==> src/rtl/gemv_pkg.sv <==
// gemv_pkg: shared types and default sizing for the GEMV host controller.
//   GEMV_DW      - data word width
//   GEMV_SZ      - array dimension
//   GEMV_TIMEOUT - default WAIT watchdog limit (used with GEMV_TIMEOUT_EN)
package gemv_pkg;

  localparam int GEMV_DW = 16;
  localparam int GEMV_SZ = 3;

  localparam int GEMV_TIMEOUT = 1024;

  typedef enum logic [2:0] {
    IDLE,
    LOAD_A,
    LOAD_W,
    START,
    WAIT,
    DRAIN
  } state_e;

  // Counter width that never collapses to zero bits.
  function automatic int clog2_min1(input int n);
    return (n > 1) ? $clog2(n) : 1;
  endfunction

endpackage

==> src/rtl/gemv_out_ser.sv <==
// gemv_out_ser: captures the wrapper's parallel result vector on ld_i and
// streams it out one word per valid/ready handshake.
//   clk_i, rst_i        - clock, synchronous active-high reset
//   ld_i, res_i[SZ]     - load strobe and parallel result
//   out_valid_o/out_ready_i/out_data_o/out_last_o - serial result stream
//   done_o              - handshake of the last word this cycle
module gemv_out_ser #(
  parameter int DW = gemv_pkg::GEMV_DW,
  parameter int SZ = gemv_pkg::GEMV_SZ
) (
  input  logic          clk_i,
  input  logic          rst_i,
  input  logic          ld_i,
  input  logic [DW-1:0] res_i [SZ],
  input  logic          out_ready_i,
  output logic          out_valid_o,
  output logic [DW-1:0] out_data_o,
  output logic          out_last_o,
  output logic          done_o
);
  import gemv_pkg::*;

  localparam int SW = clog2_min1(SZ);

  logic [DW-1:0] res_q [SZ];
  logic [SW-1:0] idx_q;
  logic          vld_q;
  logic          hs, last;

  // Result buffer has no reset; contents are only meaningful once loaded.
  for (genvar gi = 0; gi < SZ; gi++) begin : g_lane
    always_ff @(posedge clk_i) begin
      if (ld_i) res_q[gi] <= res_i[gi];
    end
  end

  assign last = (idx_q == SW'(SZ-1));
  assign hs   = vld_q & out_ready_i;

  always_ff @(posedge clk_i) begin
    if (rst_i) begin
      vld_q <= 1'b0;
      idx_q <= '0;
    end else if (ld_i) begin
      vld_q <= 1'b1;
      idx_q <= '0;
    end else if (hs) begin
      if (last) begin
        vld_q <= 1'b0;
        idx_q <= '0;
      end else begin
        idx_q <= idx_q + 1'b1;
      end
    end
  end

  assign out_valid_o = vld_q;
  assign out_data_o  = res_q[idx_q];
  assign out_last_o  = vld_q & last;
  assign done_o      = hs & last;

endmodule

==> src/rtl/gemv_host_ctrl.sv <==
// gemv_host_ctrl: host-side initiator for the GEMV array wrapper.
// Loads A (row-major, SZ*SZ words) then W (SZ words) from a serial stream,
// pulses arr_en, waits for arr_valid, then streams the SZ results back.
//   in_valid/in_ready/in_data            - serial input stream
//   out_valid/out_ready/out_data/out_last - serial result stream
//   arr_A/arr_W/arr_en                    - wrapper inputs and start pulse
//   arr_O/arr_valid                       - wrapper result and done pulse
//   busy - not IDLE;  err - sticky WAIT timeout
// Optional macro GEMV_TIMEOUT_EN adds a WAIT watchdog of TIMEOUT_CYCLES;
// without it err is tied low and WAIT exits only on arr_valid.
module gemv_host_ctrl #(
  parameter int DW             = gemv_pkg::GEMV_DW,
  parameter int SZ             = gemv_pkg::GEMV_SZ,
  parameter int TIMEOUT_CYCLES = gemv_pkg::GEMV_TIMEOUT
) (
  input  logic          clk,
  input  logic          rst,
  input  logic          in_valid,
  output logic          in_ready,
  input  logic [DW-1:0] in_data,
  output logic          out_valid,
  input  logic          out_ready,
  output logic [DW-1:0] out_data,
  output logic          out_last,
  output logic [DW-1:0] arr_A [SZ*SZ],
  output logic [DW-1:0] arr_W [SZ],
  output logic          arr_en,
  input  logic [DW-1:0] arr_O [SZ],
  input  logic          arr_valid,
  output logic          busy,
  output logic          err
);
  import gemv_pkg::*;

  localparam int NA = SZ*SZ;
  localparam int IW = clog2_min1(NA);

  state_e        state_q, state_d;
  logic [IW-1:0] idx_q, idx_d, wr_idx;
  logic          in_ready_q, in_ready_d;
  logic          in_hs, ld, drain_done, tmo;
  logic [DW-1:0] a_q [NA];
  logic [DW-1:0] w_q [SZ];

  assign in_hs = in_valid & in_ready_q;

`ifdef GEMV_TIMEOUT_EN
  localparam int TW = clog2_min1(TIMEOUT_CYCLES+1);
  logic [TW-1:0] tmr_q;
  logic          err_q;

  // arr_valid on the limit cycle takes priority over the timeout.
  assign tmo = (state_q == WAIT) && !arr_valid && (tmr_q == TW'(TIMEOUT_CYCLES-1));

  always_ff @(posedge clk) begin
    if (rst) begin
      tmr_q <= '0;
      err_q <= 1'b0;
    end else begin
      tmr_q <= (state_q == WAIT) ? tmr_q + 1'b1 : '0;
      if (tmo) err_q <= 1'b1;
    end
  end

  assign err = err_q;
`else
  assign tmo = 1'b0;
  assign err = 1'b0;
`endif

  always_comb begin
    state_d = state_q;
    idx_d   = idx_q;
    ld      = 1'b0;
    case (state_q)
      IDLE: if (in_hs) begin
        state_d = LOAD_A;
        idx_d   = IW'(1);
      end
      LOAD_A: if (in_hs) begin
        if (idx_q == IW'(NA-1)) begin
          idx_d   = '0;
          state_d = LOAD_W;
        end else begin
          idx_d = idx_q + 1'b1;
        end
      end
      LOAD_W: if (in_hs) begin
        // idx returns to 0 so IDLE always writes slot 0 next job.
        if (idx_q == IW'(SZ-1)) begin
          idx_d   = '0;
          state_d = START;
        end else begin
          idx_d = idx_q + 1'b1;
        end
      end
      START: state_d = WAIT;
      WAIT: begin
        if (arr_valid) begin
          ld      = 1'b1;
          idx_d   = '0;
          state_d = DRAIN;
        end else if (tmo) begin
          state_d = IDLE;
        end
      end
      DRAIN: if (drain_done) state_d = IDLE;
      default: state_d = IDLE;
    endcase
  end

  // in_ready is registered off the next state, so it never depends on in_valid.
  assign in_ready_d = (state_d == IDLE) || (state_d == LOAD_A) || (state_d == LOAD_W);

  always_ff @(posedge clk) begin
    if (rst) begin
      state_q    <= IDLE;
      idx_q      <= '0;
      in_ready_q <= 1'b0;
    end else begin
      state_q    <= state_d;
      idx_q      <= idx_d;
      in_ready_q <= in_ready_d;
    end
  end

  // Operand storage: written only on accepted words, so it stays stable
  // from START until the next job's first word.
  assign wr_idx = (state_q == IDLE) ? '0 : idx_q;

  for (genvar gi = 0; gi < NA; gi++) begin : g_a
    always_ff @(posedge clk) begin
      if (in_hs && (state_q != LOAD_W) && (wr_idx == IW'(gi))) a_q[gi] <= in_data;
    end
  end

  for (genvar gi = 0; gi < SZ; gi++) begin : g_w
    always_ff @(posedge clk) begin
      if (in_hs && (state_q == LOAD_W) && (idx_q == IW'(gi))) w_q[gi] <= in_data;
    end
  end

  assign arr_A    = a_q;
  assign arr_W    = w_q;
  assign arr_en   = (state_q == START);
  assign busy     = (state_q != IDLE);
  assign in_ready = in_ready_q;

  gemv_out_ser #(.DW(DW), .SZ(SZ)) u_ser (
    .clk_i       (clk),
    .rst_i       (rst),
    .ld_i        (ld),
    .res_i       (arr_O),
    .out_ready_i (out_ready),
    .out_valid_o (out_valid),
    .out_data_o  (out_data),
    .out_last_o  (out_last),
    .done_o      (drain_done)
  );

endmodule

==> config.mk <==
export PLATFORM = ihp-sg13g2
export DESIGN_NAME = gemv_host_ctrl
export DESIGN_NICKNAME = d
export VERILOG_FILES = /design/src/rtl/gemv_pkg.sv /design/src/rtl/gemv_out_ser.sv /design/src/rtl/gemv_host_ctrl.sv
export SDC_FILE = /design/constraint.sdc
export NUM_CORES = 1
export LEC_CHECK = 0
export BUFFER_PORTS_ARGS = -buffer_cell sg13g2_buf_4
export CORE_UTILIZATION = 38
export DETAILED_ROUTE_END_ITERATION = 10
export PLACE_DENSITY = 0.68
export SLEW_MARGIN = 20
export SYNTH_ARGS = -nofsm -noshare
export SYNTH_HDL_FRONTEND = slang
export SYNTH_SLANG_ARGS = --single-unit
==> constraint.sdc <==
create_clock -name clk -period 1.8 [get_ports clk]
set_clock_uncertainty 0.2 [all_clocks]
set_input_delay 0.27 -clock clk [delete_from_list [all_inputs] [get_ports clk]]
set_output_delay 0.27 -clock clk [all_outputs]
set_load 0.02 [all_outputs]
; ---- After elaboration in Yosys (flattened, before gate mapping)
; Memories as Yosys holds them, arrays and structs flattened. A register that Yosys moved wholly into a read port is not among the register bits.
; Index checks and enable logic that the tools add are counted.
[op_classes]
add_sub_neg = 2
n_eq_ne = 24
muxes = 26
bitwise_logic = 4
reduce_logical = 27
[op_table]
columns = operator, n
row1 = $mux W4, 7
row2 = $mux W3, 7
row3 = $pmux W3 S6, 1
row4 = $eq A4 B3 Y1 const B, 4
row5 = $pmux W4 S4, 1
row6 = $logic_and A1 B1 Y1, 14
row7 = $eq A4 B2 Y1 const B, 3
row8 = $eq A3 B2 Y1 const B, 3
row9 = $eq A4 B1 Y1 const B, 2
row10 = $eq A4 B4 Y1 const B, 2
row11 = $logic_not A4 Y1, 2
row12 = $ne A2 B2 Y1 const B, 4
row13 = $mux W1, 7
row14 = $eq A3 B1 Y1 const B, 2
row15 = $eq A3 B3 Y1 const B, 2
row16 = $logic_not A3 Y1, 2
row17 = $mux W2, 3
row18 = $reduce_and A5 Y1, 1
row19 = $add A4 B1 Y4 const B, 1
row20 = $and A1 B1 Y1, 4
row21 = $reduce_bool A2 Y1, 2
row22 = $reduce_bool A4 Y1, 1
row23 = $ne A3 B2 Y1 const B, 1
row24 = $reduce_bool A3 Y1, 1
row25 = 5 further kinds, 6
[totals]
reg_bits = 203
mem_bits_rw = 48
inputBits = 69
output_inout_bits = 214
n_memories = 1
[memory_table]
columns = memory, words, word_bits, read_ports, rd_clocked_by_memory_dff, write_ports, line
row1 = u_ser.res_q, 3, 16, 1, 1, 3, gemv_out_ser.sv:25  ; logic [DW-1:0] res_q [SZ];

; ---- Depth between registers and ports, before layout
; Gate-level depths: netlist (run 1).
[depth]
depth_word = 7
mapped_depth = 7
mapped_depth_nobuf = 5

; ---- Hierarchy
; From an unflattened synthesis (run 1), not the netlist that was laid out.
[unflattened]
hier_cells = 732
area_unflattened_um2 = 19323.3
[by_module_without_submodules]
columns = module, n_inst, cells_per_inst, area_each_um2
row1 = gemv_host_ctrl, 1, 537, 15006.8
row2 = gemv_out_ser, 1, 195, 4316.5

; ---- Least setup slack after synthesis (run 1)
; Ideal clock, no wire load.
[synth_timing]
path_type = reg2reg
from = register state_q[2]
to = register a_q, in the netlist arr_A[133]
arrival_ns = 1.058
path_slack_ns = 0.419
stages_incl_launch_ff = 8
n_path_buf = 3
period_less_slack_ns = 1.381
path_cell_list = dfrbpq_1 > buf_16 > nor2_2 > nand2b_1 > a21oi_1 > buf_2 > buf_4 > mux2_1
[synth_via]
elab_chain_len = 4
word_cells_on_any_way = 6
[synth_rtl]
columns = item, line
row1 = "start, declared", gemv_host_ctrl.sv:38  ; state_e state_q, state_d;
row2 = "start signal, assigned", gemv_host_ctrl.sv:121  ; state_q <= state_d;
row3 = $logic_not A3 Y1, gemv_host_ctrl.sv:129  ; assign wr_idx = (state_q == IDLE) ? '0 : idx_q;
row4 = $mux W4, gemv_host_ctrl.sv:129
row5 = $logic_not A4 Y1, gemv_host_ctrl.sv:133  ; if (in_hs && (state_q != LOAD_W) && (wr_idx == IW'(gi))) a_q[gi] <= in_data;
row6 = $logic_and A1 B1 Y1 *, gemv_host_ctrl.sv:133
row7 = "end signal, assigned by index", gemv_host_ctrl.sv:133
row8 = "end, declared", gemv_host_ctrl.sv:42  ; logic [DW-1:0] a_q [NA];
; Mark *: on every way between the ends. The rest lies on a longest branch, timed or not.
; A chain may end at the register's enable or synchronous reset.

==> run metrics, run 1 <==
status complete, no violations; area enclosed by the die boundary 67200 um2; DR WL Metal4 approximately 530 um; wire length per cell after detailed routing around 31 um; CTS Sinks 253; min setup slack post-route 0.122 ns; number of antenna violations at the first check in global routing 0; hold path depth 2; Max H-tree Level 3; Reg2Reg Depth 6; DRT Pass-1 Iters 4; path type of the worst min-delay path input port to flop; startpoint of the most critical hold path in_data[4]; floorplan core area 49000 um2; peak supply drop 7.39 mV; setup slack at placement 0.0928 ns; total number of placement rows 58; cell with the largest stage delay on the worst path dfrbpq_1; CTS max path bufs 3; worst r2r src state_q[0]; Final Hold Viols 0; total number of yosys warnings 2; number of nets in the layout 1445; Syn-to-layout area delta 44.6%; DRC viols 0; DP Cell Count 1269; first-pass GRT wire length just over 60000 um; Setup crit start kind flop; share of the core filled with cells in the final layout ~56%; maximum number of pins on one net before global-route repair 9; Worst Hold Endpoint arr_A[132]; Period Utilization, post-route 93.2%; category of the most critical setup path flop to output port; post-synth cell types 28; fraction of final layout cells with drive strength greater than 1 between 20% and 30%; number of fillers in the final layout 2429; PD cells 498 nW/um2; Post-Syn Instances 722; TritonCTS clock tree done; total negative setup slack 0 ns; highest clock rate 596 MHz; endpoint of the worst-slack reg-to-reg timing path arr_W[8]; final instance area 27600 um2; FF+latch count, synth 253; Clock Latency Late Sink 0.29 ns; num ports 283; Vias/cell 5.01; Total GRT Usage 8.18%; number of max-fanout violations in the final report 0; grt ovf 0; count of input and output buffers ~280; antenna violation net count after detailed routing 0; relative slew slack 89.9%; cells along the critical path nor2b_1 -> buf_2 -> nand2_1 -> o21ai_1 -> buf_4; clock root cell buf_8; Crit Path Max Fanout 8; max-slew violation total from the final report 0; final weighted congestion in routability-driven placement 0.568; Slowest Stage Delay on Critical Path 0.24 ns; Post-Synthesis Mean Instance Area around 26 um2; arrival time at the worst endpoint about 1.2 ns; number of vias after detailed routing 6894; Clock transition at path regs approximately 0.02 ns; number of global-route vias before repair 7630; count of inserted antenna diode cells 0; die height 259 um; data required time at the worst endpoint 1.33 ns; iteration-0 DRC count of the detailed router ~270; leakage power of the design roughly 1600 nW; Placement Cell Area 24900 um2; total CTS buffers 41; placed wire-length estimate after detailed placement approximately 33000 um; buffers inserted during post-CTS setup optimization 0; number of non-filler instances in the completed layout 1375; time the worst path needs with I/O delays and setup 1.68 ns; Metal2 wire length between 20000 and 25000 um; netlist area before placement approximately 19000 um2; RSZ-0062 raised after global routing false; sequential area share after synthesis 64.8%; width of the die 259 um; MaxCap Viol Count 0; slew of the pin with the lowest slew margin 0.253 ns; reg2reg setup slack 0.20 ns; sort of element at the end of the critical path output port; Tap Cells 0; starting density of the core 39.0%; number of setup violations in the final report 0; amount of wire on Metal3 after detailed routing a little under 20000 um; Routed WL ~42000 um
-- stage by stage --
| step | hold WS, ns | total power, mW |
|---|---|---|
| 6_report | 0.0338 | 13.8 |
| 5_1_grt | 0.00594 | 14.1 |
| 4_1_cts | 0.00207 | 13.8 |
| 2_1_floorplan | 0.0968 | 8.62 |
| 3_3_place_gp | 0.107 | 9.12 |
| 3_5_place_dp | 0.108 | 9.14 |
-- worst max-delay path by stage --
| stage | slack [ns] | end | start | cells after the start |
|---|---|---|---|---|
| 2_1_floorplan | 0.42 | arr_A[133] | state_q[2] | 7 |
| 3_3_place_gp | 0.09 | arr_W[9] | in_valid | 7 |
| 3_5_place_dp | 0.09 | arr_W[8] | in_valid | 7 |
| 4_1_cts | 0.05 | out_data[5] | flop | 5 |
| 5_1_grt | 0.006 | out_data[4] | flop | 5 |
| 6_report | 0.12 | out_data[4] | flop | 5 |
-- cell usage in the layout, fill, tap and decap left out, drive strengths merged, types with 5 or more instances in the layout --
cell         Yosys  layout
nor2            21      21
nand2           23      23
inv              7       7
o21ai           23      23
dfrbpq         253     253
a21oi           27      27
dlygate4sd3      0      64
buf             64     401
nand2b           7       7
nor3            11      11
nand3            5       5
mux2           240     240
tiehi            1     253
nor2b           23      23
-- cell families after synthesis --
logic type             after synthesis  share of synthesized area [%]
multiplexers                       240                           22.8
flip-flops                         253                           64.8
AND/OR/NAND/NOR                    100                           4.45
buffers and inverters               71                           5.06
other                                2                         0.0759
AO/OA/AOI/OAI                       54                           2.64
XOR/XNOR                             2                          0.152
-- repair_timing --
action / CTS / global route
endpoints found under the setup margin: 0 / 10
hold buffers: 63 / 1
hold endpoints to repair: 107 / 2
resized for setup: 0 / 3
-- routing by layer --
| layer | part of all wire [%] | GRT usage [%] |
|---|---|---|
| Metal2 | 52 | 19.4 |
| Metal3 | 47 | 13.8 |
| Metal4 | 1.3 | 0 |
| Metal5 | 0 | 0 |
-- flip-flops by register name, indices dropped and copies added (netlist names), named ones only --
register / flops
idx_q: 4
in_ready: 1
arr_W: 48
state_q: 3
u_ser.idx_q: 2
arr_A: 144
u_ser.out_valid_o: 1
u_ser.res_q: 48
-- where the power goes --
group	switching [mW]	internal, mW
Sequential	0.119	8.01
Combinational	0.477	0.559
Clock	1.61	2.99
-- worst max-delay path, delay by kind of cell, from the launching register on --
family,cells,cell delay (ns)
simple gates,2,0.27
flops,1,0.24
compound gates,1,0.07
buf+inv,2,0.33
-- synth_stat cells --
cell type  count  area, um2
tiehi          1       7.26
nand3b_1       1       12.7
nand2b_1       7       63.5
o21ai_1       23        209
buf_2         12        109
tielo          1       7.26
buf_4         10        145
or2_1          2       18.1
mux2_1       240       4350
dfrbpq_1     253      12400
a21oi_1       27        245
nand3_1        5       45.4
buf_8         11        259
nor3_2         1       16.3
nor2_2         2       21.8
nor3_1        10       90.7
a22oi_1        2       21.7
a221oi_1       2       29.0
buf_1         26        189
nor2b_1       23        209
inv_1          7       38.1
and2_1         4       36.3
xnor2_1        2       29.0
nand2_1       23        167
buf_16         5        227
nor4_1         1       10.9
nor2_1        19        138
nand4_1        2       21.8
-- cell type report --
cell class	instances	area [um2]	area share, %
Sequential cell	253	12400	44.8
Timing Repair Buffer	423	5940	21.5
Multi-Input combinational cell	396	5740	20.8
Tie cell	254	1840	6.67
Clock buffer	42	1690	6.10
Inverter	7	38.1	0.138
Power figures use the tool's default switching activity.
==> inputs of run 2 (changes only) <==
--- a/config.mk
+++ b/config.mk
@@ -6,6 +6,7 @@
 export NUM_CORES = 1
 export LEC_CHECK = 0
 export BUFFER_PORTS_ARGS = -buffer_cell sg13g2_buf_4
+export CORE_ASPECT_RATIO = 0.7
 export CORE_UTILIZATION = 38
 export DETAILED_ROUTE_END_ITERATION = 10
 export PLACE_DENSITY = 0.68
==> run 2 against run 1 <==
  * Hold slack improved by 0.081 ns
  * Clock power barely moved
  * Critical endpoint is now out_data[12]
  * Final cell count fell by 0.15%
  * Total power rose by 0.16%
  * Sequential cell count did not move
  * First-iteration DRC count rose by 42%
  * Via count rose by 1.6%
  * Non-clock buffer count fell by 2
  * Sequential share of layout area barely moved
==> run metrics, run 2 (same netlist as run 1, synthesis figures left out) <==
slew of the pin with the lowest slew margin 0.337 ns (+0.0844 ns); total CTS buffers 41 (unchanged); Routed WL 43800 um (+3.8%); DRC viols 0 (unchanged); CTS Sinks 253 (unchanged); iteration-0 DRC count of the detailed router 389 (+42%); Slowest Stage Delay on Critical Path 0.26 ns (+0.02 ns); number of setup violations in the final report 0 (unchanged); number of global-route vias before repair 7792 (+2.1%); CTS max path bufs 3 (unchanged); Period Utilization, post-route 93.1% (-0.15 points); floorplan core area 49500 um2 (+0.98%); RSZ-0062 raised after global routing false; grt ovf 0 (unchanged); fraction of final layout cells with drive strength greater than 1 26.1% (+0.18 points); Total GRT Usage 8.45% (+0.28 points); number of non-filler instances in the completed layout 1373 (-0.15%); number of vias after detailed routing 7007 (+1.6%); Clock Latency Late Sink 0.29 ns (about the same); PD cells 499 nW/um2 (+0.20%); number of flip-flops under the largest register name 144 (unchanged); count of inserted antenna diode cells 0 (unchanged); num ports 283 (unchanged); top library cells by usage in the layout, fill and taps aside buf_4 (286), dfrbpq_1 (253), tiehi (253); highest clock rate 597 MHz (+0.16%); most frequent standard cell in the layout excluding fill and tap cells buf_4; sort of element at the end of the critical path output port; total number of placement rows 49 (-16%); first-pass GRT wire length 63500 um (+2.7%); wire length per cell after detailed routing 31.9 um (+4.0%); path type of the worst min-delay path flop to flop; total area of multi-input combinational cells 5740 um2 (unchanged); relative slew slack 86.6% (-3.4 points); antenna violation net count after detailed routing 0 (unchanged); cell with the largest stage delay on the worst path dfrbpq_1; DP Cell Count 1266 (-0.24%); final weighted congestion in routability-driven placement 0.554 (-2.6%); category of the most critical setup path flop to output port; DRT Pass-1 Iters 4 (unchanged); cells along the critical path nor2b_1 -> buf_2 -> nand2_1 -> o21ai_1 -> buf_4; number of max-fanout violations in the final report 0 (unchanged); area enclosed by the die boundary 67500 um2 (+0.37%); Final Hold Viols 0 (unchanged); maximum number of pins on one net before global-route repair 9 (unchanged); buffers inserted during post-CTS setup optimization 0 (unchanged); Setup crit start kind flop; Sequential Area 12400 um2 (unchanged); count of input and output buffers 281 (unchanged); max-slew violation total from the final report 0 (unchanged); MaxCap Viol Count 0 (unchanged); leakage power of the design 1630 nW (+2.4%); Crit Path Max Fanout 7 (-1); arrival time at the worst endpoint 1.21 ns (about the same); number of antenna violations at the first check in global routing 0 (unchanged); number of fillers in the final layout 2447 (+0.74%); Syn-to-layout area delta 44.6% (about the same); Clock transition at path regs 0.02 ns (about the same); Vias/cell 5.10 (+1.8%); placed wire-length estimate after detailed placement 34700 um (+4.8%); die height 223 um (-14%); Tap Cells 0 (unchanged); total power of the final layout 13.8 mW (+0.16%); Max H-tree Level 3 (unchanged); number of nets in the layout 1443 (-0.14%); time the worst path needs with I/O delays and setup 1.68 ns (-0.00275 ns); clock root cell buf_8; starting density of the core 38.6% (-0.38 points); data required time at the worst endpoint 1.33 ns (about the same); status complete, no violations; TritonCTS clock tree done; peak supply drop 15.7 mV (+110%); total negative setup slack 0 ns (unchanged); width of the die 303 um (+17%)
run 2: changes by cell type in the layout (fill, tap and decap cells not counted), sizes merged:
cell         before  now
buf             401  398
dlygate4sd3      64   65
run 2: final timing paths:
path / startpoint / endpoint / slack [ns] / depth (start not counted)
max reg2reg: in_ready / arr_W[46] / 0.20 / 5
max: flop / out_data[12] / 0.12 / 5
min reg2reg: u_ser.res_q[0][8] / u_ser.res_q[0][8] / 0.11 / 1
min: u_ser.res_q[0][8] / u_ser.res_q[0][8] / 0.11 / 1
run 2: area by class of cell:
type                    count  share of cell area [%]
flip-flops and latches    253                    44.9
repair buffers            421                    21.5
multi-input cells         396                    20.8
tie cells                 254                    6.67
clock buffers              42                    6.11
inverters                   7                   0.138
run 2: critical path: cells and delay by family (launching register included):
kind,cells,cell delay (ns)
compound gates,1,0.07
buf+inv,2,0.30
flops,1,0.26
simple gates,2,0.28
run 2: what timing repair did:
action                                 in CTS  in global routing
gates resized for setup                     0                  2
setup endpoints to repair                   0                 15
hold buffers                               65                  0
endpoints found under the hold margin     116                  0
run 2: power by group:
part	internal (mW)	switching [mW]
sequential	8.01	0.118
combinational	0.557	0.474
clock	2.99	1.63
run 2: stage by stage:
| stage | area (um2) | utilization [%] | hold WS [ns] | setup WS [ns] |
|---|---|---|---|---|
| finish | 27600 | 55.8 | 0.114 | 0.125 |
| global route | 27600 | 55.8 | 0.114 | 0.00895 |
| CTS | 27600 | 55.8 | 0.0787 | 0.0428 |
| detailed placement | 24900 | 50.2 | 0.108 | 0.0336 |
| global placement | 24900 | 50.2 | 0.108 | 0.0707 |
| floorplan | 20900 | - | 0.0968 | 0.419 |
run 2: per-layer routing:
metal	wire length, um	share of wire (%)	vias up	track usage (%)
Metal1	-	-	3759	-
Metal2	24600	56	3182	21.2
Metal3	18900	43	66	13.5
Metal4	269	0.61	0	0
Metal5	0	0	-	0
==> inputs of run 3 (changes only) <==
==> constraint.sdc (replaced) <==
create_clock -name clk -period 1.8 [get_ports clk]
set_clock_uncertainty 0.2 [all_clocks]
set_input_delay 0.27 -clock clk [delete_from_list [all_inputs] [get_ports clk]]
set_output_delay 0.27 -clock clk [all_outputs]
set_load 0.05 [all_outputs]
==> run 3 against run 2 <==
  * Non-clock buffer count stayed put
  * Combinational power up 26%
  * Sequential power barely moved
  * Hold slack hardly changed
  * Critical endpoint is now out_data[5]
==> run metrics, run 3 (same netlist as run 1, synthesis figures left out) <==
sequential group share of total power 57.9% (-1.1 points); leakage power of the design 1630 nW (about the same); Net Sw Frac 17.7% (+1.6 points); Final Hold Viols 0 (unchanged); total negative setup slack 0 ns (unchanged); DRT Pass-1 Iters 6 (+2); DRC viols 0 (unchanged); Comb pwr share 9.2% (+1.7 points); Total GRT Usage 8.45% (unchanged); Vias/cell 5.09 (-0.30%); total number of placement rows 49 (unchanged); wire length per cell after detailed routing 31.9 um (about the same); count of inserted antenna diode cells 0 (unchanged); number of max-fanout violations in the final report 0 (unchanged); TritonCTS clock tree done; sw power 2.49 mW (+12%); max-slew violation total from the final report 0 (unchanged); Clock Latency Late Sink 0.29 ns (about the same); final weighted congestion in routability-driven placement 0.554 (unchanged); CTS max path bufs 3 (unchanged); grt ovf 0 (unchanged); Period Utilization, post-route 93.2% (+0.17 points); category of the most critical setup path flop to output port; PD cells 508 nW/um2 (+1.9%); Crit Path Max Fanout 8 (+1); clock network fraction of design power 32.9% (-0.6 points); width of the die 303 um (unchanged); top library cells by usage in the layout, fill and taps aside buf_4 (286), dfrbpq_1 (253), tiehi (253); fraction of final layout cells with drive strength greater than 1 26.3% (+0.15 points); number of flip-flops under the largest register name 144 (unchanged); number of global-route vias before repair 7792 (unchanged); sort of element at the end of the critical path output port; maximum number of pins on one net before global-route repair 9 (unchanged); Clock transition at path regs 0.02 ns (about the same); Routed WL 43800 um (about the same); setup slack at placement 0.0336 ns (unchanged); global routing Metal3 resource utilization 13.5% (unchanged); arrival time at the worst endpoint 1.21 ns (about the same); iteration-0 DRC count of the detailed router 365 (-6.2%); placed wire-length estimate after detailed placement 34700 um (unchanged); Syn-to-layout area delta 44.6% (about the same); Tap Cells 0 (unchanged); status complete, no violations; data required time at the worst endpoint 1.33 ns (about the same); relative slew slack 86.6% (unchanged); highest clock rate 596 MHz (-0.18%); number of nets in the layout 1443 (unchanged); internal cell power 11.6 mW (about the same); area enclosed by the die boundary 67500 um2 (unchanged); total power of the final layout 14.1 mW (+2.0%); CTS Sinks 253 (unchanged); die height 223 um (unchanged); most congested layer reported by global routing Metal2; count of input and output buffers 281 (unchanged); most frequent standard cell in the layout excluding fill and tap cells buf_4; Metal2 capacity usage during global routing 21.2% (unchanged); number of setup violations in the final report 0 (unchanged); number of antenna violations at the first check in global routing 0 (unchanged); floorplan core area 49500 um2 (unchanged); share of the core filled with cells in the final layout 55.8% (about the same); time the worst path needs with I/O delays and setup 1.68 ns (+0.00307 ns); Max H-tree Level 3 (unchanged); path type of the worst min-delay path flop to flop; peak supply drop 15.7 mV (about the same); final instance area 27600 um2 (about the same); buffers inserted during post-CTS setup optimization 0 (unchanged); slew of the pin with the lowest slew margin 0.337 ns (-0.000000238 ns); clock root cell buf_8; min setup slack post-route 0.122 ns (-0.00307 ns); num ports 283 (unchanged); Placement Cell Area 24900 um2 (unchanged); global routing Metal4 resource utilization 0% (unchanged); starting density of the core 38.6% (unchanged); total CTS buffers 41 (unchanged); antenna violation net count after detailed routing 0 (unchanged); Setup crit start kind flop; first-pass GRT wire length 63500 um (unchanged); number of vias after detailed routing 6986 (-0.30%); RSZ-0062 raised after global routing false; MaxCap Viol Count 0 (unchanged)
run 3: cell types whose count changed in the layout (fill, tap and decap cells not counted):
cell / previous run / this run
nor2b_1: 23 / 22
buf_2: 17 / 18
nor2b_2: 0 / 1
buf_1: 42 / 41
run 3: final timing paths:
path | startpoint | end | slack (ns) | cells past startpoint
worst max-delay path | flop | out_data[5] | 0.12 | 4
worst min-delay path | u_ser.res_q[0][8] | u_ser.res_q[0][8] | 0.11 | 1
worst max register to register | state_q[2] | arr_W[46] | 0.20 | 5
worst min register to register | u_ser.res_q[0][8] | u_ser.res_q[0][8] | 0.11 | 1
run 3: worst max-delay path, cell delays in order (launching register included):
cell      delay (ns)
dfrbpq_1        0.29
buf_1           0.21
a21oi_1         0.13
o21ai_1         0.12
buf_4           0.16
run 3: final cells by class:
cell class              instances  area [um2]
flip-flops and latches        253       12400
tie cells                     254        1840
repair buffers                421        5930
multi-input cells             396        5740
inverters                       7        38.1
fillers                      2445       21900
clock buffers                  42        1690
run 3: per-stage QoR:
stage	std cells	hold slack (ns)
2_1_floorplan	974	0.0968
3_3_place_gp	1266	0.108
3_5_place_dp	1266	0.108
4_1_cts	1373	0.0787
5_1_grt	1373	0.114
6_report	1373	0.114
run 3: metal layers:
| metal | vias up | wire length, um | share of wire (%) |
|---|---|---|---|
| Metal1 | 3758 | - | - |
| Metal2 | 3170 | 24500 | 56 |
| Metal3 | 58 | 18900 | 43 |
| Metal4 | 0 | 412 | 0.94 |
| Metal5 | - | 0 | 0 |
run 3: timing repair:
| action | CTS | global route |
|---|---|---|
| hold endpoints to repair | 116 | 0 |
| setup endpoints to repair | 0 | 15 |
| hold buffers | 65 | 0 |
| resized for setup | 0 | 4 |
run 3: power groups by stage:
stage | registers, mW | logic, mW | clock network (mW)
6_report | 8.13 | 1.30 | 4.63
5_1_grt | 8.15 | 1.38 | 4.88
4_1_cts | 8.13 | 1.30 | 4.68
3_5_place_dp | 8.19 | 1.21 | 0
3_3_place_gp | 8.18 | 1.20 | 0
2_1_floorplan | 8.47 | 0.408 | 0
